--- config.mk ---
export PLATFORM = ihp-sg13g2
export DESIGN_NAME = arrow_input
export DESIGN_NICKNAME = d
export VERILOG_FILES = /design/src/rtl/arrow_input_pkg.sv /design/src/rtl/arrow_input_debounce_bit.sv /design/src/rtl/arrow_input.sv
export SDC_FILE = /design/constraint.sdc
export NUM_CORES = 1
export LEC_CHECK = 0
export ABC_AREA = 1
export BUFFER_PORTS_ARGS = -buffer_cell sg13g2_buf_2
export CAP_MARGIN = 0
export CORE_MARGIN = 25
export CORE_UTILIZATION = 43
export DETAILED_ROUTE_END_ITERATION = 10
export SYNTH_ARGS = -nofsm -noshare
export SYNTH_HDL_FRONTEND = slang
export SYNTH_HIERARCHICAL = 1
export SYNTH_SLANG_ARGS = --single-unit
--- constraint.sdc ---
create_clock -name clk -period 1.9 [get_ports clk]
set_clock_uncertainty 0.1 [all_clocks]
set_input_delay 0.38 -clock clk [delete_from_list [all_inputs] [get_ports clk]]
set_output_delay 0.38 -clock clk [all_outputs]
set_load 0.02 [all_outputs]
--- src/rtl/arrow_input_pkg.sv ---
// Shared arrow codes and press-arbitration helpers for the DDR input front end.
package arrow_input_pkg;

  typedef logic [1:0] arrow_t;

  localparam arrow_t ARROW_UP    = 2'd0;
  localparam arrow_t ARROW_DOWN  = 2'd1;
  localparam arrow_t ARROW_LEFT  = 2'd2;
  localparam arrow_t ARROW_RIGHT = 2'd3;

  localparam int unsigned NumArrows = 4;
  localparam int unsigned NumBtns   = 5;
  localparam int unsigned PauseIdx  = 4;

  // Lowest set bit wins when several arrows are pressed in the same cycle.
  function automatic arrow_t lowest_arrow(input logic [NumArrows-1:0] req);
    arrow_t code;
    code = ARROW_UP;
    for (int i = NumArrows - 1; i >= 0; i--) begin
      if (req[i]) code = arrow_t'(i);
    end
    return code;
  endfunction

  function automatic logic multi_press(input logic [NumArrows-1:0] req);
    return (req & (req - 4'd1)) != 4'd0;
  endfunction

endpackage

--- src/rtl/arrow_input_debounce_bit.sv ---
// One button: 2-flop synchronizer, tick-sampled debounce counter and rising-press pulse.
module debounce_bit #(
  parameter int unsigned DbCount = 8
) (
  input  logic clk_i,
  input  logic rst_i,
  input  logic tick_i,
  input  logic btn_i,
  output logic press_o
);

  localparam int unsigned CntW = $clog2(DbCount + 1);

  logic            sync1_q, sync2_q;
  logic            stable_q, stable_d;
  logic            prev_q, press_q;
  logic [CntW-1:0] cnt_q, cnt_d;

  // Any agreeing sample restarts the count, so only an unbroken run of DbCount
  // differing samples moves the accepted level.
  always_comb begin
    stable_d = stable_q;
    cnt_d    = cnt_q;
    if (tick_i) begin
      if (sync2_q == stable_q) begin
        cnt_d = '0;
      end else if (cnt_q == CntW'(DbCount - 1)) begin
        stable_d = sync2_q;
        cnt_d    = '0;
      end else begin
        cnt_d = cnt_q + CntW'(1);
      end
    end
  end

  always_ff @(posedge clk_i) begin
    if (rst_i) begin
      sync1_q  <= 1'b0;
      sync2_q  <= 1'b0;
      stable_q <= 1'b0;
      cnt_q    <= '0;
      prev_q   <= 1'b0;
      press_q  <= 1'b0;
    end else begin
      sync1_q  <= btn_i;
      sync2_q  <= sync1_q;
      stable_q <= stable_d;
      cnt_q    <= cnt_d;
      prev_q   <= stable_q;
      press_q  <= stable_q & ~prev_q;
    end
  end

  assign press_o = press_q;

endmodule

--- src/rtl/arrow_input.sv ---
// DDR player input: debounced arrow presses on a valid/ack holding register, plus a pause pulse.
module arrow_input
  import arrow_input_pkg::*;
#(
  parameter int unsigned TICK_DIV = 100000,
  parameter int unsigned DB_COUNT = 8
) (
  input  logic       clk,
  input  logic       rst,
  input  logic [3:0] btn_arrow,
  input  logic       btn_pause,
  input  logic       arrow_ack,
  output logic       arrow_valid,
  output logic [1:0] arrow,
  output logic       arrow_drop,
  output logic       pause_pulse
);

  localparam int unsigned TickW = $clog2(TICK_DIV);

  logic [TickW-1:0]   tick_cnt_q, tick_cnt_d;
  logic               tick;
  logic [NumBtns-1:0] btn_raw, press;
  logic [3:0]         arrow_press;
  logic               any_press;
  logic               valid_q, valid_d;
  arrow_t             arrow_q, arrow_d;
  logic               drop_q, drop_d;
  logic               pause_q;

  assign tick       = (tick_cnt_q == TickW'(TICK_DIV - 1));
  assign tick_cnt_d = tick ? '0 : tick_cnt_q + TickW'(1);

  assign btn_raw = {btn_pause, btn_arrow};

  for (genvar i = 0; i < NumBtns; i++) begin : g_db
    debounce_bit #(
      .DbCount(DB_COUNT)
    ) u_db (
      .clk_i  (clk),
      .rst_i  (rst),
      .tick_i (tick),
      .btn_i  (btn_raw[i]),
      .press_o(press[i])
    );
  end

  assign arrow_press = press[NumArrows-1:0];
  assign any_press   = |arrow_press;

  // A press while an unacked event is held is dropped; losers of a same-cycle tie also drop.
  always_comb begin
    valid_d = valid_q;
    arrow_d = arrow_q;
    drop_d  = multi_press(arrow_press);
    if (any_press) begin
      if (!valid_q || arrow_ack) begin
        valid_d = 1'b1;
        arrow_d = lowest_arrow(arrow_press);
      end else begin
        drop_d = 1'b1;
      end
    end else if (valid_q && arrow_ack) begin
      valid_d = 1'b0;
    end
  end

  always_ff @(posedge clk) begin
    if (rst) begin
      tick_cnt_q <= '0;
      valid_q    <= 1'b0;
      arrow_q    <= ARROW_UP;
      drop_q     <= 1'b0;
      pause_q    <= 1'b0;
    end else begin
      tick_cnt_q <= tick_cnt_d;
      valid_q    <= valid_d;
      arrow_q    <= arrow_d;
      drop_q     <= drop_d;
      pause_q    <= press[PauseIdx];
    end
  end

  assign arrow_valid = valid_q;
  assign arrow       = arrow_q;
  assign arrow_drop  = drop_q;
  assign pause_pulse = pause_q;

endmodule

--- ihp-sg13g2_excerpts/config.mk ---
# Some lines of ihp-sg13g2/config.mk
# A value set with ?= is a default, which the design's own settings replace.
export DONT_USE_CELLS += \
sg13g2_lgcp_1 \
sg13g2_sighold \
sg13g2_slgcp_1 \
sg13g2_dfrbp_2
export CORE_MARGIN ?= 17.5
export PLACE_DENSITY ?= 0.65
export MIN_ROUTING_LAYER    ?= Metal2
export MAX_ROUTING_LAYER    ?= Metal5
--- ihp-sg13g2_excerpts/tech.lef ---
# Some lines of ihp-sg13g2/lef/sg13g2_tech.lef
LAYER Metal1
  TYPE ROUTING ;
  DIRECTION HORIZONTAL ;
  PITCH 0.42 ;
  WIDTH 0.16 ;
END Metal1
LAYER Metal2
  TYPE ROUTING ;
  DIRECTION VERTICAL ;
  PITCH 0.48 ;
  WIDTH 0.20 ;
END Metal2
LAYER Metal3
  TYPE ROUTING ;
  DIRECTION HORIZONTAL ;
  PITCH 0.42 ;
  WIDTH 0.20 ;
END Metal3
LAYER Metal4
  TYPE ROUTING ;
  DIRECTION VERTICAL ;
  PITCH 0.48 ;
  WIDTH 0.20 ;
END Metal4
LAYER Metal5
  TYPE ROUTING ;
  DIRECTION HORIZONTAL ;
  PITCH 0.42 ;
  WIDTH 0.20 ;
END Metal5
# Some lines of ihp-sg13g2/lef/sg13g2_stdcell.lef
SITE CoreSite
  CLASS CORE ;
  SIZE 0.48 BY 3.78 ;
END CoreSite
--- ihp-sg13g2_excerpts/setRC.tcl ---
# Some lines of ihp-sg13g2/setRC.tcl
# kohm/um and pF/um, for estimates until the routed wires are extracted.
set_layer_rc -layer Metal2 -resistance 2.53519E-03 -capacitance 1.69121E-04
set_layer_rc -layer Metal3 -resistance 1.54329E-03 -capacitance 1.82832E-04
set_layer_rc -layer Metal4 -resistance 6.31424E-04 -capacitance 1.66454E-04
set_layer_rc -layer Metal5 -resistance 6.84051E-04 -capacitance 8.57431E-05
set_wire_rc -signal -resistance 2.07259E-03 -capacitance 1.73072E-04
set_wire_rc -clock -resistance 2.48603E-03 -capacitance 1.44812E-04
--- ihp-sg13g2_excerpts/cells.lib ---
/* An excerpt, not the whole library; the values are those that the flow read. Cells: for some kinds
   of gate, the type with the most total area after synthesis of run 1. Some cells of the worst
   setup path after layout of run 1 are included. Delay tables are given for some arcs of that path,
   cut to the rows and columns near its slews and loads. Everything else is left out. */
/* ihp-sg13g2/lib/sg13g2_stdcell_typ_1p20V_25C.lib */
library (sg13g2_stdcell_typ_1p20V_25C) {
  delay_model : table_lookup;
  capacitive_load_unit (1,pf);
  leakage_power_unit : "1pW";
  time_unit : "1ns";
  voltage_unit : "1V";
  input_threshold_pct_fall : 50;
  input_threshold_pct_rise : 50;
  nom_temperature : 25;
  nom_voltage : 1.2;
  output_threshold_pct_fall : 50;
  output_threshold_pct_rise : 50;
  slew_lower_threshold_pct_fall : 20;
  slew_lower_threshold_pct_rise : 20;
  slew_upper_threshold_pct_fall : 80;
  slew_upper_threshold_pct_rise : 80;
  operating_conditions (sg13g2_stdcell_typ_1p20V_25C) {
    process : 1;
    temperature : 25;
    voltage : 1.2;
  }
  lu_table_template (TIMING_DELAY_7x7ds1) {
    variable_1 : input_net_transition;
    variable_2 : total_output_net_capacitance;
  }
  cell (sg13g2_a21oi_1) {
    area : 9.072;
    cell_leakage_power : 114.477;
    pin (Y) {
      direction : "output";
      function : "!((A1*A2)+B1)";
    }
    pin (A1) {
      direction : "input";
      capacitance : 0.00301392;
      rise_capacitance : 0.00298592;
      fall_capacitance : 0.00304192;
    }
    pin (A2) {
      direction : "input";
      capacitance : 0.00304949;
      rise_capacitance : 0.00309582;
      fall_capacitance : 0.00300316;
    }
    pin (B1) {
      direction : "input";
      capacitance : 0.00287829;
      rise_capacitance : 0.0029488;
      fall_capacitance : 0.00280779;
    }
  }
  cell (sg13g2_dfrbpq_1) {
    area : 48.9888;
    cell_leakage_power : 510.516;
    pin (Q) {
      direction : "output";
      function : "IQ";
      timing () {
        related_pin : "CLK";
        timing_sense : non_unate;
        timing_type : rising_edge;
        cell_rise (TIMING_DELAY_7x7ds1) {
          index_1 ("0.0186, 0.0966");
          index_2 ("0.001, 0.0234, 0.039");
          values ( \
            "0.156312, 0.221556, 0.264872", \
            "0.193883, 0.259702, 0.303134" \
          );
        }
      }
    }
    pin (CLK) {
      direction : "input";
      capacitance : 0.00276968;
      rise_capacitance : 0.00296935;
      fall_capacitance : 0.00253673;
    }
    pin (D) {
      direction : "input";
      capacitance : 0.00141962;
      rise_capacitance : 0.00140953;
      fall_capacitance : 0.00142972;
    }
    pin (RESET_B) {
      direction : "input";
      capacitance : 0.00508666;
      rise_capacitance : 0.00509659;
      fall_capacitance : 0.00507838;
    }
    ff (IQ,IQN) {
      clear : "RESET_B'";
      clocked_on : "CLK";
      next_state : "D";
    }
  }
  cell (sg13g2_inv_1) {
    area : 5.4432;
    cell_leakage_power : 63.0032;
    pin (Y) {
      direction : "output";
      function : "!(A)";
    }
    pin (A) {
      direction : "input";
      capacitance : 0.00286745;
      rise_capacitance : 0.0029192;
      fall_capacitance : 0.00281571;
    }
  }
  cell (sg13g2_nand2_2) {
    area : 10.8864;
    cell_leakage_power : 160.595;
    pin (Y) {
      direction : "output";
      function : "!(A*B)";
      timing () {
        related_pin : "A";
        timing_sense : negative_unate;
        timing_type : combinational;
        cell_fall (TIMING_DELAY_7x7ds1) {
          index_1 ("0.0186, 0.0966, 0.174");
          index_2 ("0.001, 0.0468, 0.078");
          values ( \
            "0.027759, 0.128487, 0.194985", \
            "0.0486642, 0.169885, 0.237191", \
            "0.0604594, 0.205843, 0.277278" \
          );
        }
      }
    }
    pin (A) {
      direction : "input";
      capacitance : 0.00559162;
      rise_capacitance : 0.00568422;
      fall_capacitance : 0.00549903;
    }
    pin (B) {
      direction : "input";
      capacitance : 0.00571313;
      rise_capacitance : 0.00595231;
      fall_capacitance : 0.00547395;
    }
  }
  cell (sg13g2_nand2b_2) {
    area : 14.5152;
    pin (Y) {
      direction : "output";
      function : "!(!A_N*B)";
      timing () {
        related_pin : "B";
        timing_sense : negative_unate;
        timing_type : combinational;
        cell_rise (TIMING_DELAY_7x7ds1) {
          index_1 ("0.0186, 0.0966");
          index_2 ("0.001, 0.0468");
          values ( \
            "0.0202435, 0.0865096", \
            "0.0386663, 0.129232" \
          );
        }
      }
    }
    pin (A_N) {
      direction : "input";
      capacitance : 0.00219968;
      rise_capacitance : 0.00223209;
      fall_capacitance : 0.00216728;
    }
    pin (B) {
      direction : "input";
      capacitance : 0.00561566;
      rise_capacitance : 0.00570838;
      fall_capacitance : 0.00552294;
    }
  }
  cell (sg13g2_nand4_1) {
    area : 10.8864;
    pin (Y) {
      direction : "output";
      function : "!(A*B*C*D)";
      timing () {
        related_pin : "A";
        timing_sense : negative_unate;
        timing_type : combinational;
        cell_fall (TIMING_DELAY_7x7ds1) {
          index_1 ("0.0966, 0.174, 0.3294");
          index_2 ("0.001, 0.0234, 0.039");
          values ( \
            "0.0832838, 0.269501, 0.392465", \
            "0.101703, 0.302745, 0.426483", \
            "0.128065, 0.362824, 0.492718" \
          );
        }
      }
    }
    pin (A) {
      direction : "input";
      capacitance : 0.00287103;
      rise_capacitance : 0.00290247;
      fall_capacitance : 0.00283958;
    }
    pin (B) {
      direction : "input";
      capacitance : 0.00301034;
      rise_capacitance : 0.00310698;
      fall_capacitance : 0.00291369;
    }
    pin (C) {
      direction : "input";
      capacitance : 0.00302907;
      rise_capacitance : 0.00313842;
      fall_capacitance : 0.00291972;
    }
    pin (D) {
      direction : "input";
      capacitance : 0.00299934;
      rise_capacitance : 0.00312127;
      fall_capacitance : 0.00287742;
    }
  }
  cell (sg13g2_nor2_1) {
    area : 7.2576;
    cell_leakage_power : 82.9235;
    pin (Y) {
      direction : "output";
      function : "!(A+B)";
    }
    pin (A) {
      direction : "input";
      capacitance : 0.00304068;
      rise_capacitance : 0.00301218;
      fall_capacitance : 0.00306918;
    }
    pin (B) {
      direction : "input";
      capacitance : 0.00291906;
      rise_capacitance : 0.00299277;
      fall_capacitance : 0.00284534;
    }
  }
  cell (sg13g2_nor2b_2) {
    area : 12.7008;
    pin (Y) {
      direction : "output";
      function : "!(A+!B_N)";
      timing () {
        related_pin : "B_N";
        timing_sense : positive_unate;
        timing_type : combinational;
        cell_rise (TIMING_DELAY_7x7ds1) {
          index_1 ("0.0186, 0.0966");
          index_2 ("0.001, 0.0468");
          values ( \
            "0.0785573, 0.213982", \
            "0.116584, 0.252127" \
          );
        }
      }
    }
    pin (A) {
      direction : "input";
      capacitance : 0.00567165;
      rise_capacitance : 0.00582798;
      fall_capacitance : 0.00551533;
    }
    pin (B_N) {
      direction : "input";
      capacitance : 0.00268047;
      rise_capacitance : 0.00272502;
      fall_capacitance : 0.00263592;
    }
  }
  cell (sg13g2_nor3_2) {
    area : 16.3296;
    pin (Y) {
      direction : "output";
      function : "!(A+B+C)";
      timing () {
        related_pin : "C";
        timing_sense : negative_unate;
        timing_type : combinational;
        cell_rise (TIMING_DELAY_7x7ds1) {
          index_1 ("0.0186, 0.0966, 0.174, 0.3294");
          index_2 ("0.001, 0.0468");
          values ( \
            "0.0462979, 0.253526", \
            "0.0695274, 0.282839", \
            "0.0837911, 0.313448", \
            "0.103388, 0.372808" \
          );
        }
      }
    }
    pin (A) {
      direction : "input";
      capacitance : 0.00575969;
      rise_capacitance : 0.00569391;
      fall_capacitance : 0.00582547;
    }
    pin (B) {
      direction : "input";
      capacitance : 0.0057518;
      rise_capacitance : 0.00575015;
      fall_capacitance : 0.00575344;
    }
    pin (C) {
      direction : "input";
      capacitance : 0.00557185;
      rise_capacitance : 0.00574315;
      fall_capacitance : 0.00540054;
    }
  }
}
* After elaboration in Yosys (flattened, before gate mapping)
Index checks and enable logic that the tools add are counted.
** Operators by class
- Add/sub/neg operators :: 7
- Equality and inequality tests :: 12
- Mux-type cells :: 19
- Bitwise logic cells :: 16
- Reductions and logical operators :: 14
** Operator list (count)
- $mux W4 :: 10
- $add A4 B1 Y4 const B :: 5
- $eq A4 B3 Y1 const B :: 5
- $add A17 B1 Y17 const B :: 1
- $eq A17 B17 Y1 const B :: 1
- $reduce_and A3 Y1 :: 5
- $not A1 Y1 :: 10
- $mux W2 :: 4
- $and A1 B1 Y1 :: 5
- $eq A1 B1 Y1 :: 5
- $mux W1 :: 5
- $and A4 B4 Y4 :: 1
- $reduce_and A2 Y1 :: 2
- $reduce_bool A4 Y1 :: 1
- $reduce_or A4 Y1 :: 1
- $sub A4 B1 Y4 const B :: 1
- $ne A2 B1 Y1 const B :: 1
- $reduce_bool A2 Y1 :: 1
- $reduce_or A2 Y1 :: 1
- $logic_and A1 B1 Y1 :: 1
- $logic_not A1 Y1 :: 1
- $logic_or A1 B1 Y1 :: 1
** Storage, ports and cells
- Bits in registers :: 67
- Input port bits :: 8
- Output and inout bits :: 5
- Logic and storage cells :: 103

* Depth between registers and ports, before layout
Gate-level depths: netlist of run 1.
- Depth in word-level cells :: 5
- Gate-level depth with buffers :: 9
- Gate-level depth less buffers :: 9

* By module
Netlist of run 1, hierarchy kept.
** Modules (own cells, without submodules)
- debounce_bit :: instances 5, cells an instance 38, area an instance 704.0 um^2, seq. area each 440.9 um^2
- arrow_input :: instances 1, cells an instance 121, area an instance 1892.4 um^2, seq. area each 1077.8 um^2

* Least setup slack after synthesis of run 1
Ideal clock, no wire load.
- Kind :: register to register
- From :: register tick_cnt_q[13]
- To :: register g_db[0].u_db.stable_q
- Library setup time :: 0.119 ns
- Arrival :: 1.236 ns
- Data required time :: 1.681 ns
- Slack :: 0.445 ns
- Stages on the path, launching flop included :: 10
- Clock period less this slack :: 1.455 ns
- Path through :: dfrbpq_1 -> inv_1 -> nand4_1 -> nor4_1 -> and3_1 -> nand2_2 -> nor2b_2 -> nand3b_1 -> nand2_1 -> nor2_1
** Between the ends
- Longest elaborated chain between the ends :: 2
** Ends and longest elaborated chain
- from (decl) :: line arrow_input.sv:21 : logic [TickW-1:0] tick_cnt_q, tick_cnt_d;
- from (signal assigned) :: line arrow_input.sv:76 : tick_cnt_q <= tick_cnt_d;
- $eq A17 B17 Y1 :: line arrow_input.sv:31 : assign tick = (tick_cnt_q == TickW'(TICK_DIV - 1));
- net tick :: line arrow_input.sv:22 : logic tick;
- $reduce_and A3 Y1 (no source line)
- to (signal assigned) :: line arrow_input_debounce_bit.sv:47 : stable_q <= stable_d;
- to (decl) :: line arrow_input_debounce_bit.sv:15 : logic stable_q, stable_d;
The timed path passes the listed nets, and every way through them passes these cells.
A chain may end at the register's enable or synchronous reset.

* Worst setup path in the final report of run 1
- From :: register tick_cnt_q[0]
- To :: register tick_cnt_q[16]
** Between the ends
- Longest elaborated chain between the ends :: 2
- Elaborated cells on any way between the ends :: 3
** Ends and longest elaborated chain
- branches (longest 2 deep; another with $add A17 B1 Y17)
Several ways; the timed one is not identified.

* The excerpt's cells in the synthesized netlist of run 1
** Cells by type
- dfrbpq_1 :: count 67, area of all instances 3282.2 um^2
- nor2_1 :: count 37, area of all instances 268.5 um^2
- a21oi_1 :: count 29, area of all instances 263.1 um^2
- inv_1 :: count 40, area of all instances 217.7 um^2
- nand2_2 :: count 17, area of all instances 185.1 um^2
- nor3_2 :: count 8, area of all instances 130.6 um^2
- nor2b_2 :: count 6, area of all instances 76.2 um^2
- nand4_1 :: count 3, area of all instances 32.7 um^2
- nand2b_2 :: count 1, area of all instances 14.5 um^2
- other types (13) :: count 103, area of all instances 941.7 um^2
- total :: count 311, area of all instances 5412.4 um^2

* Slew, load and delay along the final worst setup path of run 1
Extracted parasitics: loads include the wires, and delays are computed at the effective capacitance, not at the whole load.
** Launch
- Kind :: register to register
- Launch clock arrival :: 0.3278 ns
** Arcs
- dfrbpq_1 :: timing arc CLK to Q, edges rise to rise, input wire delay 0.0000 ns, input slew 0.0318 ns, output load 0.0157 pF, arc delay 0.2054 ns
- nand2_2 :: timing arc A to Y, edges rise to fall, input wire delay 0.0002 ns, input slew 0.0719 ns, output load 0.0143 pF, arc delay 0.0754 ns
- nor3_2 :: timing arc C to Y, edges fall to rise, input wire delay 0.0002 ns, input slew 0.0606 ns, output load 0.0227 pF, arc delay 0.1586 ns
- nand4_1 :: timing arc A to Y, edges rise to fall, input wire delay 0.0002 ns, input slew 0.1739 ns, output load 0.0153 pF, arc delay 0.2303 ns
- nor3_2 :: timing arc C to Y, edges fall to rise, input wire delay 0.0002 ns, input slew 0.2108 ns, output load 0.0185 pF, arc delay 0.1797 ns
- nand4_1 :: timing arc A to Y, edges rise to fall, input wire delay 0.0002 ns, input slew 0.1672 ns, output load 0.0134 pF, arc delay 0.2109 ns
- nor3_2 :: timing arc C to Y, edges fall to rise, input wire delay 0.0001 ns, input slew 0.1906 ns, output load 0.0198 pF, arc delay 0.1818 ns
- nand2_2 :: timing arc A to Y, edges rise to fall, input wire delay 0.0005 ns, input slew 0.1721 ns, output load 0.0094 pF, arc delay 0.0868 ns
- nand2b_2 :: timing arc B to Y, edges fall to rise, input wire delay 0.0001 ns, input slew 0.0631 ns, output load 0.0046 pF, arc delay 0.0370 ns
- nor2b_2 :: timing arc B_N to Y, edges rise to rise, input wire delay 0.0000 ns, input slew 0.0289 ns, output load 0.0029 pF, arc delay 0.0892 ns
** End of the path
- Arrival :: 1.7844 ns
- Data required time :: 2.0115 ns
- Slack :: 0.2272 ns

==> metrics.log, run 1 <==
[metrics] count of filler cells inserted in the layout: between 600 and 700
[metrics] pin count of the biggest net entering global routing: 17
[metrics] Worst path most repeated cell: sg13g2_nor3_2
[metrics] power per cell area: roughly 460 nW/um^2
[metrics] Resized cells post-CTS: 0
[metrics] maximum level of the CTS H-tree: 4
[metrics] critical path's largest stage delay: around 0.23 ns
[metrics] number of register bits inferred by synthesis: 67
[metrics] drt total wl: about 6600 um
[metrics] slew at the pin with the worst max-slew slack: between 0.2 and 0.25 ns
[metrics] total CTS buffers: 17
[metrics] Max stage delay cell, worst path: sg13g2_nand4_1
[metrics] global placer's final weighted congestion: between 0.4 and 0.5
[metrics] area of the die: 26300 um^2
[metrics] Setup TNS: 0 ns
[metrics] required time of the worst setup path: 2.01 ns
[metrics] Post-Synthesis Cell Area: around 5400 um^2
[metrics] routed via count: roughly 2100
[metrics] max-slew violations: 0
[metrics] cells along the critical path: nand2_2 > nor3_2 > nand4_1 > nor3_2 > nand4_1 > nor3_2 > nand2_2 > nand2b_2 > nor2b_2
[metrics] tap cell count: 0
[metrics] ports placed on the boundary: 13
[metrics] synthesized area per cell: approximately 17 um^2
[metrics] CP top delay family: simple AND/OR/NAND/NOR gates
[metrics] final design instance area without fill: approximately 6500 um^2
[metrics] unrepaired setup endpoints after global routing: false
[metrics] buffers inserted during post-CTS setup optimization: 0
[metrics] number of library cell types mapped by synthesis: 22
[metrics] residual antenna-violating net count after detailed routing: 0
[metrics] startpoint class of the critical path: register
[metrics] Final Setup Violations: 0
[metrics] violation count after the first detailed-routing iteration: between 100 and 150
[metrics] Antenna diodes: 0
[metrics] fraction of the yosys area taken by sequential cells: roughly three fifths
[metrics] count of port buffers added during placement: 12
[metrics] Clock Pin Slew Worst Setup and Hold Paths: roughly 0.030 ns
[metrics] leakage power: around 380 nW
[metrics] Final Power: 0.00303 W
[metrics] violated checks: fanout limit
[metrics] Max Cap Violations: 0
[metrics] timing-limited maximum frequency: 0.598 GHz
[metrics] clock latency of the later-clocked register in the worst-skew pair: between 0.3 and 0.4 ns
[metrics] Post-route DRC: 0
[metrics] cell chosen for the clock root: sg13g2_buf_4
[metrics] placeable core region: 12200 um^2
[metrics] worst setup path category: register to register
[metrics] Final HPWL DP: slightly below 5000 um
[metrics] clock sink count: between 60 and 70
[metrics] Tot GR Track Use: under 10%
[metrics] via density per instance: about 4.8
[metrics] pins over their fanout limit: 1
[metrics] routed length per instance: between 15 and 20 um
[metrics] horizontal die dimension: ~160 um
[metrics] first-pass iteration count of the detailed router: 4
[metrics] number of antenna violations at the first check in global routing: 0
[metrics] Period Utilization, post-route: between 80% and 90%
[metrics] clock tree from TritonCTS: built
[metrics] Critical Path AT: roughly 1.8 ns
[metrics] area added between synthesis and finish: 20.7%
[metrics] minimum clock period after layout: roughly 1.7 ns
[metrics] initial standard-cell utilization of the core: roughly 44%
[metrics] maximum vdd drop: ~0.0026 V
[metrics] Max Buffers Root-to-Sink: 2
[metrics] Bufs and invs on worst path: 0
[metrics] die extent in y: between 150 and 200 um
[metrics] YS warnings: 8
[metrics] total cell area at the placement stage: 6070 um^2
[metrics] peak fanout along the critical path: 6
[metrics] commonest non-fill, non-tap cells in the layout: sg13g2_dfrbpq_1, sg13g2_tiehi, sg13g2_inv_1
[metrics] final hold viol count: 0
[metrics] first-pass GRT wire length: approximately 11000 um
[metrics] number of global-route vias before repair: about 2100
[metrics] number of nets at the end of the flow: 423
[metrics] status: complete, but fails checks
[metrics] number of core rows: 29
[metrics] instance count of the mapped netlist: between 300 and 400
[metrics] proportion of layout cells with a drive suffix above 1: between 10% and 20%
[metrics] capturing element type of the critical path: register
[metrics] Slew headroom: roughly 90%
[metrics] hold buffer count at cts: 0
[metrics] Hold/Removal Path Class: primary input to register
[metrics] gr ovfl total: 0
==> metal layers <==
metal	wire (um)	GRT usage (%)	up-vias	share of wire, %
Metal5	0	0	-	0
Metal4	51	0	0	0.77
Metal3	2920	6.07	17	44
Metal2	3660	9.73	836	55
Metal1	-	-	1201	-
==> kinds of logic (layout without fill, tap and decap cells) <==
kind of cell	Yosys count	count (layout)	synth area share [%]
and+or+nand+nor	148	148	25.7
DFF	67	67	60.6
AOI/OAI and AO/OA	44	44	7.38
buffers and inverters	41	95	4.16
other	6	67	0.805
xor gates and xnor gates	5	5	1.34
==> registers in the layout, summed over array words and instances (netlist names) <==
name and flops:
arrow 2, g_db.u_db/prev_q 5, pause_pulse 1, g_db.u_db/cnt_q 20, g_db.u_db/stable_q 5, arrow_valid 1, g_db.u_db/sync2_q 5, arrow_drop 1
tick_cnt_q 17, g_db.u_db/press_o 5, g_db.u_db/sync1_q 5
==> area by class of cell <==
cell class	count	area, um^2	area share [%]
Clock inverter	13	70.8	1.08
Multi-Input combinational cell	197	1860	28.5
Inverter	40	218	3.33
Timing Repair Buffer	25	220	3.36
Clock buffer	17	392	6.00
Sequential cell	67	3280	50.3
Tie cell	67	486	7.45
==> worst paths after layout <==
check / from / endpoint / slack [ns] / cells after the start
worst min-delay path: btn_arrow[0] / g_db[0].u_db/sync1_q$_SDFF_PP0_ / 0.1 / 2
worst max register to register: tick_cnt_q[0]$_SDFF_PP0_ / tick_cnt_q[16]$_SDFF_PP0_ / 0.23 / 9
worst max-delay path: tick_cnt_q[0]$_SDFF_PP0_ / tick_cnt_q[16]$_SDFF_PP0_ / 0.23 / 9
worst min register to register: g_db[4].u_db/prev_q$_SDFF_PP0_ / g_db[4].u_db/press_o$_SDFF_PP0_ / 0.13 / 1
==> power breakdown <==
part / switching [W] / internal (W)
registers: 0.00000375 / 0.00192
logic: 0.0000376 / 0.0000184
clock network: 0.000397 / 0.000654
total: 0.000438 / 0.00259
==> cell usage after synthesis <==
| library cell | number | area [um^2] |
|---|---|---|
| sg13g2_buf_1 | 1 | 7.26 |
| sg13g2_nand2_1 | 20 | 145 |
| sg13g2_and2_1 | 1 | 9.07 |
| sg13g2_and3_1 | 2 | 25.4 |
| sg13g2_nand2b_1 | 7 | 63.5 |
| sg13g2_nor3_2 | 8 | 131 |
| sg13g2_inv_1 | 40 | 218 |
| sg13g2_nand4_1 | 3 | 32.7 |
| sg13g2_nor4_1 | 2 | 21.8 |
| sg13g2_nand3b_1 | 5 | 63.5 |
| sg13g2_xnor2_1 | 5 | 72.6 |
| sg13g2_nand3_1 | 1 | 9.07 |
| sg13g2_nor2_1 | 37 | 269 |
| sg13g2_nor2b_2 | 6 | 76.2 |
| sg13g2_nor2b_1 | 18 | 163 |
| sg13g2_nand2b_2 | 1 | 14.5 |
| sg13g2_a21oi_1 | 29 | 263 |
| sg13g2_tiehi | 6 | 43.5 |
| sg13g2_dfrbpq_1 | 67 | 3280 |
| sg13g2_o21ai_1 | 15 | 136 |
| sg13g2_nor3_1 | 20 | 181 |
| sg13g2_nand2_2 | 17 | 185 |
==> per-stage QoR <==
step	std cells	util, %	hold WS [ns]	setup WS, ns
after floorplan	372	-	0.121	0.445
after global placement	396	49.7	0.127	0.338
after detailed placement	396	49.7	0.128	0.248
after CTS	426	53.5	0.0824	0.232
after global routing	426	53.5	0.0616	0.0326
final	426	53.5	0.0993	0.227
==> worst reg2reg max path, stage by stage (launching register included) <==
cell             delay (ns)
sg13g2_dfrbpq_1        0.21
sg13g2_nand2_2         0.08
sg13g2_nor3_2          0.16
sg13g2_nand4_1         0.23
sg13g2_nor3_2          0.18
sg13g2_nand4_1         0.21
sg13g2_nor3_2          0.18
sg13g2_nand2_2         0.09
sg13g2_nand2b_2        0.04
sg13g2_nor2b_2         0.09
No activity file was read; power rests on OpenSTA's default activity.
==> inputs of run 2 (changes only) <==
- ABC_AREA: 1 -> default
- PLACE_DENSITY: default -> 0.71
==> run 2 against run 1 <==
Against the previous run: final cell count decreased by 0.94%; largest power group unchanged; global-route usage is 0.11 points higher; combinational power up 1%; the flow still finishes with violations (fanout limit); non-clock buffer count is 4 higher; sequential share of layout area is 1.9 points lower; sequential cell count is the same; wire length rose by 11%; clock power is essentially flat; register-to-register slack improved by 0.06 ns.
==> metrics.log, run 2 <==
[metrics] proportion of layout cells with a drive suffix above 1: 9.00% (was 14.6%)
[metrics] routed via count: 2284 (was 2054)
[metrics] power per cell area: 446 nW/um^2 (was 464 nW/um^2)
[metrics] number of library cell types mapped by synthesis: 27 (was 22)
[metrics] Net Sw Power: 0.000433 W (was 0.000438 W)
[metrics] Antenna diodes: 0 (unchanged)
[metrics] total cell area at the placement stage: 6320 um^2 (was 6070 um^2)
[metrics] Synth top cells by count: sg13g2_dfrbpq_1, sg13g2_nor2b_1, sg13g2_nand3_1, sg13g2_nand4_1 (was sg13g2_dfrbpq_1, sg13g2_inv_1, sg13g2_nor2_1, sg13g2_a21oi_1)
[metrics] number of antenna violations at the first check in global routing: 0 (unchanged)
[metrics] tap cell count: 0 (unchanged)
[metrics] leakage power: 413 nW (was 381 nW)
[metrics] placeable core region: 13000 um^2 (was 12200 um^2)
[metrics] gr ovfl total: 0 (unchanged)
[metrics] die extent in y: 165 um (was 162 um)
[metrics] Critical Path AT: 1.73 ns (was 1.78 ns)
[metrics] final hold viol count: 0 (unchanged)
[metrics] clock latency of the later-clocked register in the worst-skew pair: 0.33 ns (about the same)
[metrics] Setup TNS: 0 ns (unchanged)
[metrics] residual antenna-violating net count after detailed routing: 0 (unchanged)
[metrics] Resized cells post-CTS: 0 (unchanged)
[metrics] pins over their fanout limit: 1 (unchanged)
[metrics] first-pass iteration count of the detailed router: 4 (unchanged)
[metrics] worst setup path category: register to register (unchanged)
[metrics] cell chosen for the clock root: sg13g2_buf_4 (unchanged)
[metrics] hold path startpoint: btn_pause (was btn_arrow[0])
[metrics] Switching Fraction: 14.3% (was 14.5%)
[metrics] unrepaired setup endpoints after global routing: false (unchanged)
[metrics] violation count after the first detailed-routing iteration: 141 (was 106)
[metrics] Worst R2R Start: tick_cnt_q[8]$_SDFF_PP0_ (was tick_cnt_q[0]$_SDFF_PP0_)
[metrics] area leader, netlist: sg13g2_dfrbpq_1 (unchanged)
[metrics] R2R depth: 7 (was 9)
[metrics] Max Buffers Root-to-Sink: 2 (unchanged)
[metrics] Final Setup Violations: 0 (unchanged)
[metrics] instance count of the mapped netlist: 305 (was 311)
[metrics] synthesized area per cell: 18.6 um^2 (was 17.4 um^2)
[metrics] number of global-route vias before repair: 2207 (was 2092)
[metrics] Worst Hold End: g_db[4].u_db/sync1_q$_SDFF_PP0_ (was g_db[0].u_db/sync1_q$_SDFF_PP0_)
[metrics] Clock Pin Slew Worst Setup and Hold Paths: 0.03 ns (about the same)
[metrics] Largest register FFs: 20 (unchanged)
[metrics] timing-limited maximum frequency: 0.619 GHz (was 0.598 GHz)
[metrics] pin count of the biggest net entering global routing: 17 (unchanged)
[metrics] maximum level of the CTS H-tree: 4 (unchanged)
[metrics] Post-route DRC: 0 (unchanged)
[metrics] Slew headroom: 86.4% (was 91.0%)
[metrics] Period Utilization, post-route: 85.0% (was 88.0%)
[metrics] final design instance area without fill: 6790 um^2 (was 6530 um^2)
[metrics] number of core rows: 30 (was 29)
[metrics] internal portion of total power: 0.00260 W (was 0.00259 W)
[metrics] area added between synthesis and finish: 19.5% (was 20.7%)
[metrics] horizontal die dimension: 165 um (was 162 um)
[metrics] top cells by area in the synthesized netlist: sg13g2_dfrbpq_1, sg13g2_nor2b_1, sg13g2_nand4_1 (was sg13g2_dfrbpq_1, sg13g2_nor2_1, sg13g2_a21oi_1)
[metrics] ports placed on the boundary: 13 (unchanged)
[metrics] global placer's final weighted congestion: 0.448 (was 0.477)
[metrics] max-slew violations: 0 (unchanged)
[metrics] fraction of the yosys area taken by sequential cells: 57.8% (was 60.6%)
[metrics] Hold Path Cell Cnt: 2 (unchanged)
[metrics] YS warnings: 8 (unchanged)
[metrics] Hold/Removal Path Class: primary input to register (unchanged)
[metrics] count of port buffers added during placement: 12 (unchanged)
[metrics] Post-Synthesis Cell Area: 5680 um^2 (was 5410 um^2)
[metrics] Flop pwr share: 63.7% (was 63.5%)
[metrics] number of register bits inferred by synthesis: 67 (unchanged)
[metrics] violated checks: fanout limit (unchanged)
[metrics] via density per instance: 5.41 (was 4.82)
[metrics] status: complete, but fails checks (unchanged)
[metrics] total CTS buffers: 17 (unchanged)
[metrics] first-pass GRT wire length: 12300 um (was 11400 um)
[metrics] most instantiated library cell after synthesis: sg13g2_dfrbpq_1 (unchanged)
[metrics] minimum clock period after layout: 1.61 ns (was 1.67 ns)
[metrics] clock tree from TritonCTS: built (unchanged)
[metrics] fraction of synthesized cell area taken by the top area cell type: 57.8% (was 60.6%)
[metrics] peak fanout along the critical path: 8 (was 6)
[metrics] capturing element type of the critical path: register (unchanged)
[metrics] hold buffer count at cts: 0 (unchanged)
[metrics] Top Registers: g_db.u_db/cnt_q x20, tick_cnt_q x17 (unchanged)
[metrics] number of nets at the end of the flow: 419 (was 423)
[metrics] buffers inserted during post-CTS setup optimization: 0 (unchanged)
[metrics] area of the die: 27200 um^2 (was 26300 um^2)
[metrics] commonest non-fill, non-tap cells in the layout: sg13g2_dfrbpq_1, sg13g2_tiehi, sg13g2_inv_1 (unchanged)
[metrics] Final Power: 0.00303 W (about the same)
[metrics] capturing point of the worst reg2reg path: g_db[0].u_db/stable_q$_SDFFE_PP0P_ (was tick_cnt_q[16]$_SDFF_PP0_)
[metrics] Tot GR Track Use: 3.96% (was 3.85%)
[metrics] R2R Setup Slk: 0.29 ns (was 0.23 ns)
[metrics] Max Cap Violations: 0 (unchanged)
[metrics] count of filler cells inserted in the layout: 728 (was 692)
[metrics] most instantiated flip-flop cell in the synthesis netlist: sg13g2_dfrbpq_1 (unchanged)
[metrics] required time of the worst setup path: 2.01 ns (about the same)
[metrics] slew at the pin with the worst max-slew slack: 0.341 ns (was 0.227 ns)
[metrics] Final HPWL DP: 5360 um (was 4890 um)
[metrics] Clock power frac: 34.4% (was 34.7%)
[metrics] drt total wl: 7340 um (was 6630 um)
[metrics] combinational group share of total power: 1.9% (was 1.8%)
[metrics] Biggest register: g_db.u_db/cnt_q (unchanged)
[metrics] maximum vdd drop: 0.00897 V (was 0.00265 V)
[metrics] clock sink count: 67 (unchanged)
[metrics] initial standard-cell utilization of the core: 43.9% (was 44.3%)
[metrics] startpoint class of the critical path: register (unchanged)
[metrics] routed length per instance: 17.4 um (was 15.6 um)
-- run 2: changes by cell type after synthesis, moves of 12 or more --
cell,before,now
sg13g2_nand3_1,1,24
sg13g2_inv_1,40,19
sg13g2_nand4_1,3,22
sg13g2_nor2_1,37,19
sg13g2_nand2_2,17,0
sg13g2_a21oi_1,29,14
sg13g2_nor3_1,20,6
sg13g2_o21ai_1,15,3
-- run 2: stage by stage --
step	cells	util, %	hold slack [ns]	setup WS, ns
after floorplan	366	-	0.114	0.119
after global routing	422	52.4	0.0642	0.100
after CTS	422	52.4	0.0857	0.261
after detailed placement	392	48.8	0.120	0.276
after global placement	392	48.8	0.117	0.303
final	422	52.4	0.0991	0.285
-- run 2: kinds of logic after synthesis --
group | after synthesis | share of synthesized area (%)
muxes | 5 | 1.60
buffers and inverters | 22 | 2.62
and+or+nand+nor | 159 | 27.2
DFF | 67 | 57.8
AOI/OAI and AO/OA | 21 | 3.64
xor gates and xnor gates | 25 | 6.39
other | 6 | 0.767
-- run 2: how the worst max path moves through the flow --
stage	start	end	slack (ns)
after global placement	tick_cnt_q[8]$_SDFF_PP0_	g_db[1].u_db/stable_q$_SDFFE_PP0P_	0.30
after floorplan	tick_cnt_q[8]$_SDFF_PP0_	g_db[0].u_db/stable_q$_SDFFE_PP0P_	0.12
final	tick_cnt_q[8]$_SDFF_PP0_	g_db[0].u_db/stable_q$_SDFFE_PP0P_	0.29
after detailed placement	tick_cnt_q[8]$_SDFF_PP0_	g_db[1].u_db/stable_q$_SDFFE_PP0P_	0.28
after CTS	tick_cnt_q[8]$_SDFF_PP0_	g_db[1].u_db/stable_q$_SDFFE_PP0P_	0.26
after global routing	tick_cnt_q[8]$_SDFF_PP0_	g_db[1].u_db/stable_q$_SDFFE_PP0P_	0.10
-- run 2: final cells by class --
cell class	count	area (um^2)	area share (%)
inverter	19	103	1.52
sequential	67	3280	48.4
clock buffer	17	392	5.78
clock inverter	13	70.8	1.04
timing repair buffer	29	238	3.50
tie	67	486	7.17
multi-input combinational	210	2210	32.6
-- run 2: power groups by stage --
stage | clock network, W | registers (W) | logic (W)
after floorplan | 0 | 0.00195 | 0.0000365
after global placement | 0 | 0.00195 | 0.0000547
after detailed placement | 0 | 0.00195 | 0.0000556
after CTS | 0.00107 | 0.00193 | 0.0000559
after global routing | 0.00113 | 0.00193 | 0.0000651
final | 0.00104 | 0.00193 | 0.0000568
-- run 2: critical path: stages (launching register included) --
cell and delay, ns:
sg13g2_dfrbpq_1 0.22, sg13g2_nor4_1 0.18, sg13g2_nand4_1 0.20, sg13g2_nor3_2 0.19
sg13g2_buf_1 0.18, sg13g2_nand4_1 0.18, sg13g2_nor2_2 0.08, sg13g2_mux2_1 0.16
-- run 2: layer usage --
layer	global-route usage (%)	vias up	routed length [um]
Metal1	-	1271	-
Metal2	10.7	947	4210
Metal3	5.70	66	2860
Metal4	0	0	269
Metal5	0	-	0
==> inputs of run 3 (changes only) <==
- clock period: 1.9 -> 1.6 ns (I/O delays scaled with it)
==> run 3 against run 2 <==
Against the previous run: global-route usage is 0.31 points higher; final area is 1.2% higher; clock-buffer cell count is 2 higher; first-iteration DRC count is 11% lower; via count is 1.1% higher; worst setup slack worse by 0.14 ns; critical endpoint is now g_db[2].u_db/stable_q$_SDFFE_PP0P_; register-to-register slack worse by 0.14 ns; worst hold slack worse by 0.064 ns; the run still ends with fanout limit unresolved; die area stayed put; clock power is 22% higher; sequential cell count stayed put.
==> metrics.log, run 3 (synthesized netlist as in run 2, its figures left out) <==
[metrics] pins over their fanout limit: 1 (unchanged)
[metrics] slew at the pin with the worst max-slew slack: 0.320 ns (was 0.341 ns)
[metrics] count of filler cells inserted in the layout: 709 (was 728)
[metrics] Biggest register: g_db.u_db/cnt_q (unchanged)
[metrics] final cell utilization of the core: 53.0% (was 52.4%)
[metrics] Final Setup Violations: 0 (unchanged)
[metrics] Largest register FFs: 20 (unchanged)
[metrics] worst setup path category: register to register (unchanged)
[metrics] timing-limited maximum frequency: 0.685 GHz (was 0.619 GHz)
[metrics] clock tree from TritonCTS: built (unchanged)
[metrics] Final HPWL DP: 5740 um (was 5360 um)
[metrics] peak fanout along the critical path: 7 (was 8)
[metrics] Metal3 routed WL: 3170 um (was 2860 um)
[metrics] required time of the worst setup path: 1.72 ns (was 2.01 ns)
[metrics] maximum level of the CTS H-tree: 4 (unchanged)
[metrics] Max Buffers Root-to-Sink: 2 (unchanged)
[metrics] Worst R2R Start: tick_cnt_q[1]$_SDFF_PP0_ (was tick_cnt_q[8]$_SDFF_PP0_)
[metrics] area used by multi-input combinational logic: 2230 um^2 (was 2210 um^2)
[metrics] number of antenna violations at the first check in global routing: 0 (unchanged)
[metrics] first-pass iteration count of the detailed router: 4 (unchanged)
[metrics] die extent in y: 165 um (unchanged)
[metrics] routed length per instance: 18.1 um (was 17.4 um)
[metrics] Slew headroom: 87.2% (was 86.4%)
[metrics] clock latency of the later-clocked register in the worst-skew pair: 0.33 ns (about the same)
[metrics] count of port buffers added during placement: 12 (unchanged)
[metrics] area added between synthesis and finish: 20.9% (was 19.5%)
[metrics] placeable core region: 13000 um^2 (unchanged)
[metrics] number of nets at the end of the flow: 423 (was 419)
[metrics] ports placed on the boundary: 13 (unchanged)
[metrics] max-slew violations: 0 (unchanged)
[metrics] Resized cells post-CTS: 0 (unchanged)
[metrics] commonest non-fill, non-tap cells in the layout: sg13g2_tiehi, sg13g2_dfrbpq_1, sg13g2_inv_1 (was sg13g2_dfrbpq_1, sg13g2_tiehi, sg13g2_inv_1)
[metrics] Critical Path AT: 1.58 ns (was 1.73 ns)
[metrics] clock sink count: 67 (unchanged)
[metrics] Period Utilization, post-route: 91.2% (was 85.0%)
[metrics] residual antenna-violating net count after detailed routing: 0 (unchanged)
[metrics] status: complete, but fails checks (unchanged)
[metrics] gr ovfl total: 0 (unchanged)
[metrics] cell chosen for the clock root: sg13g2_buf_4 (unchanged)
[metrics] R2R depth: 7 (unchanged)
[metrics] total CTS buffers: 17 (unchanged)
[metrics] Antenna diodes: 0 (unchanged)
[metrics] most common cell after layout, fill and taps aside: sg13g2_tiehi
[metrics] capturing element type of the critical path: register (unchanged)
[metrics] via density per instance: 5.39 (was 5.41)
[metrics] Metal4 wire length: 200 um (was 269 um)
[metrics] Critical Path Sink: g_db[2].u_db/stable_q$_SDFFE_PP0P_ (was g_db[0].u_db/stable_q$_SDFFE_PP0P_)
[metrics] Hold/Removal Path Class: primary input to register (unchanged)
[metrics] global placer's final weighted congestion: 0.443 (was 0.448)
[metrics] tap cell count: 0 (unchanged)
[metrics] first-pass GRT wire length: 13100 um (was 12300 um)
[metrics] storage element area: 3290 um^2 (was 3280 um^2)
[metrics] horizontal die dimension: 165 um (unchanged)
[metrics] Max Cap Violations: 0 (unchanged)
[metrics] R2R Setup Slk: 0.14 ns (was 0.29 ns)
[metrics] Final Power: 0.00364 W (was 0.00303 W)
[metrics] area of the die: 27200 um^2 (unchanged)
[metrics] power per cell area: 529 nW/um^2 (was 446 nW/um^2)
[metrics] unrepaired setup endpoints after global routing: false (unchanged)
[metrics] Post-route DRC: 0 (unchanged)
[metrics] final hold viol count: 0 (unchanged)
[metrics] capturing point of the worst reg2reg path: g_db[2].u_db/stable_q$_SDFFE_PP0P_ (was g_db[0].u_db/stable_q$_SDFFE_PP0P_)
[metrics] proportion of layout cells with a drive suffix above 1: 10.3% (was 9.00%)
[metrics] number of global-route vias before repair: 2350 (was 2207)
[metrics] initial standard-cell utilization of the core: 43.9% (unchanged)
[metrics] origin of the worst setup path: tick_cnt_q[1]$_SDFF_PP0_ (was tick_cnt_q[8]$_SDFF_PP0_)
[metrics] drt total wl: 7750 um (was 7340 um)
[metrics] pin count of the biggest net entering global routing: 17 (unchanged)
[metrics] violation count after the first detailed-routing iteration: 126 (was 141)
[metrics] startpoint class of the critical path: register (unchanged)
[metrics] number of core rows: 30 (unchanged)
[metrics] leakage power: 413 nW (about the same)
[metrics] Tot GR Track Use: 4.27% (was 3.96%)
[metrics] violated checks: fanout limit (unchanged)
[metrics] wire length the detailed router placed on Metal2: 4380 um (was 4210 um)
[metrics] minimum clock period after layout: 1.46 ns (was 1.61 ns)
[metrics] Post-Layout Cell Count: 428 (was 422)
[metrics] number of instances in the placed design: 395 (was 392)
[metrics] routed via count: 2308 (was 2284)
[metrics] Clock Pin Slew Worst Setup and Hold Paths: 0.03 ns (about the same)
[metrics] maximum vdd drop: 0.00447 V (was 0.00897 V)
[metrics] Top Registers: g_db.u_db/cnt_q x20, tick_cnt_q x17 (unchanged)
[metrics] Hold WS: 0.0348 ns (was 0.0991 ns)
-- run 3: metal layers --
layer	track usage, %	share of wire (%)	vias up
Metal5	0	0	-
Metal4	0.0508	2.6	0
Metal2	11.5	57	983
Metal1	-	-	1277
Metal3	6.21	41	48
-- run 3: worst min path at each step --
stage / from / to / cells after the start
3_3_place_gp: g_db[1].u_db/prev_q$_SDFF_PP0_ / g_db[1].u_db/press_o$_SDFF_PP0_ / 1
6_report: btn_arrow[1] / g_db[1].u_db/sync1_q$_SDFF_PP0_ / 2
3_5_place_dp: g_db[4].u_db/prev_q$_SDFF_PP0_ / g_db[4].u_db/press_o$_SDFF_PP0_ / 1
4_1_cts: btn_arrow[2] / g_db[2].u_db/sync1_q$_SDFF_PP0_ / 2
2_1_floorplan: g_db[0].u_db/prev_q$_SDFF_PP0_ / g_db[0].u_db/press_o$_SDFF_PP0_ / 1
5_1_grt: btn_pause / g_db[4].u_db/sync1_q$_SDFF_PP0_ / 2
-- run 3: final cells by class --
type,count,area share (%)
Sequential cell,67,47.9
Multi-Input combinational cell,210,32.5
Tie cell,67,7.08
Clock buffer,19,5.92
Timing Repair Buffer,33,4.10
Inverter,19,1.51
Clock inverter,13,1.03
-- run 3: critical path, stage by stage (launching register included) --
cell	delay [ns]
sg13g2_dfrbpq_1	0.23
sg13g2_and4_1	0.22
sg13g2_nand2_2	0.08
sg13g2_nor3_2	0.13
sg13g2_buf_1	0.17
sg13g2_nand4_1	0.17
sg13g2_nor2_2	0.09
sg13g2_mux2_1	0.16
-- run 3: repair_timing --
item,4_1_cts,5_1_grt
hold endpoints to repair,0,1
hold buffers,0,1
setup buffers,0,0
-- run 3: per-stage QoR --
stage	worst slack, ns	area [um^2]	setup TNS [ns]
floorplan	-0.0926	6150	-0.419
global placement	0.191	6370	0
detailed placement	0.145	6370	0
CTS	0.130	6850	0
global route	0.0106	6870	0
finish	0.141	6870	0
-- run 3: power by group --
part / total, W / switching [W] / internal [W]
sequential: 0.00229 / 0.00000853 / 0.00228
clock: 0.00127 / 0.000480 / 0.000791
combinational: 0.0000717 / 0.0000469 / 0.0000248
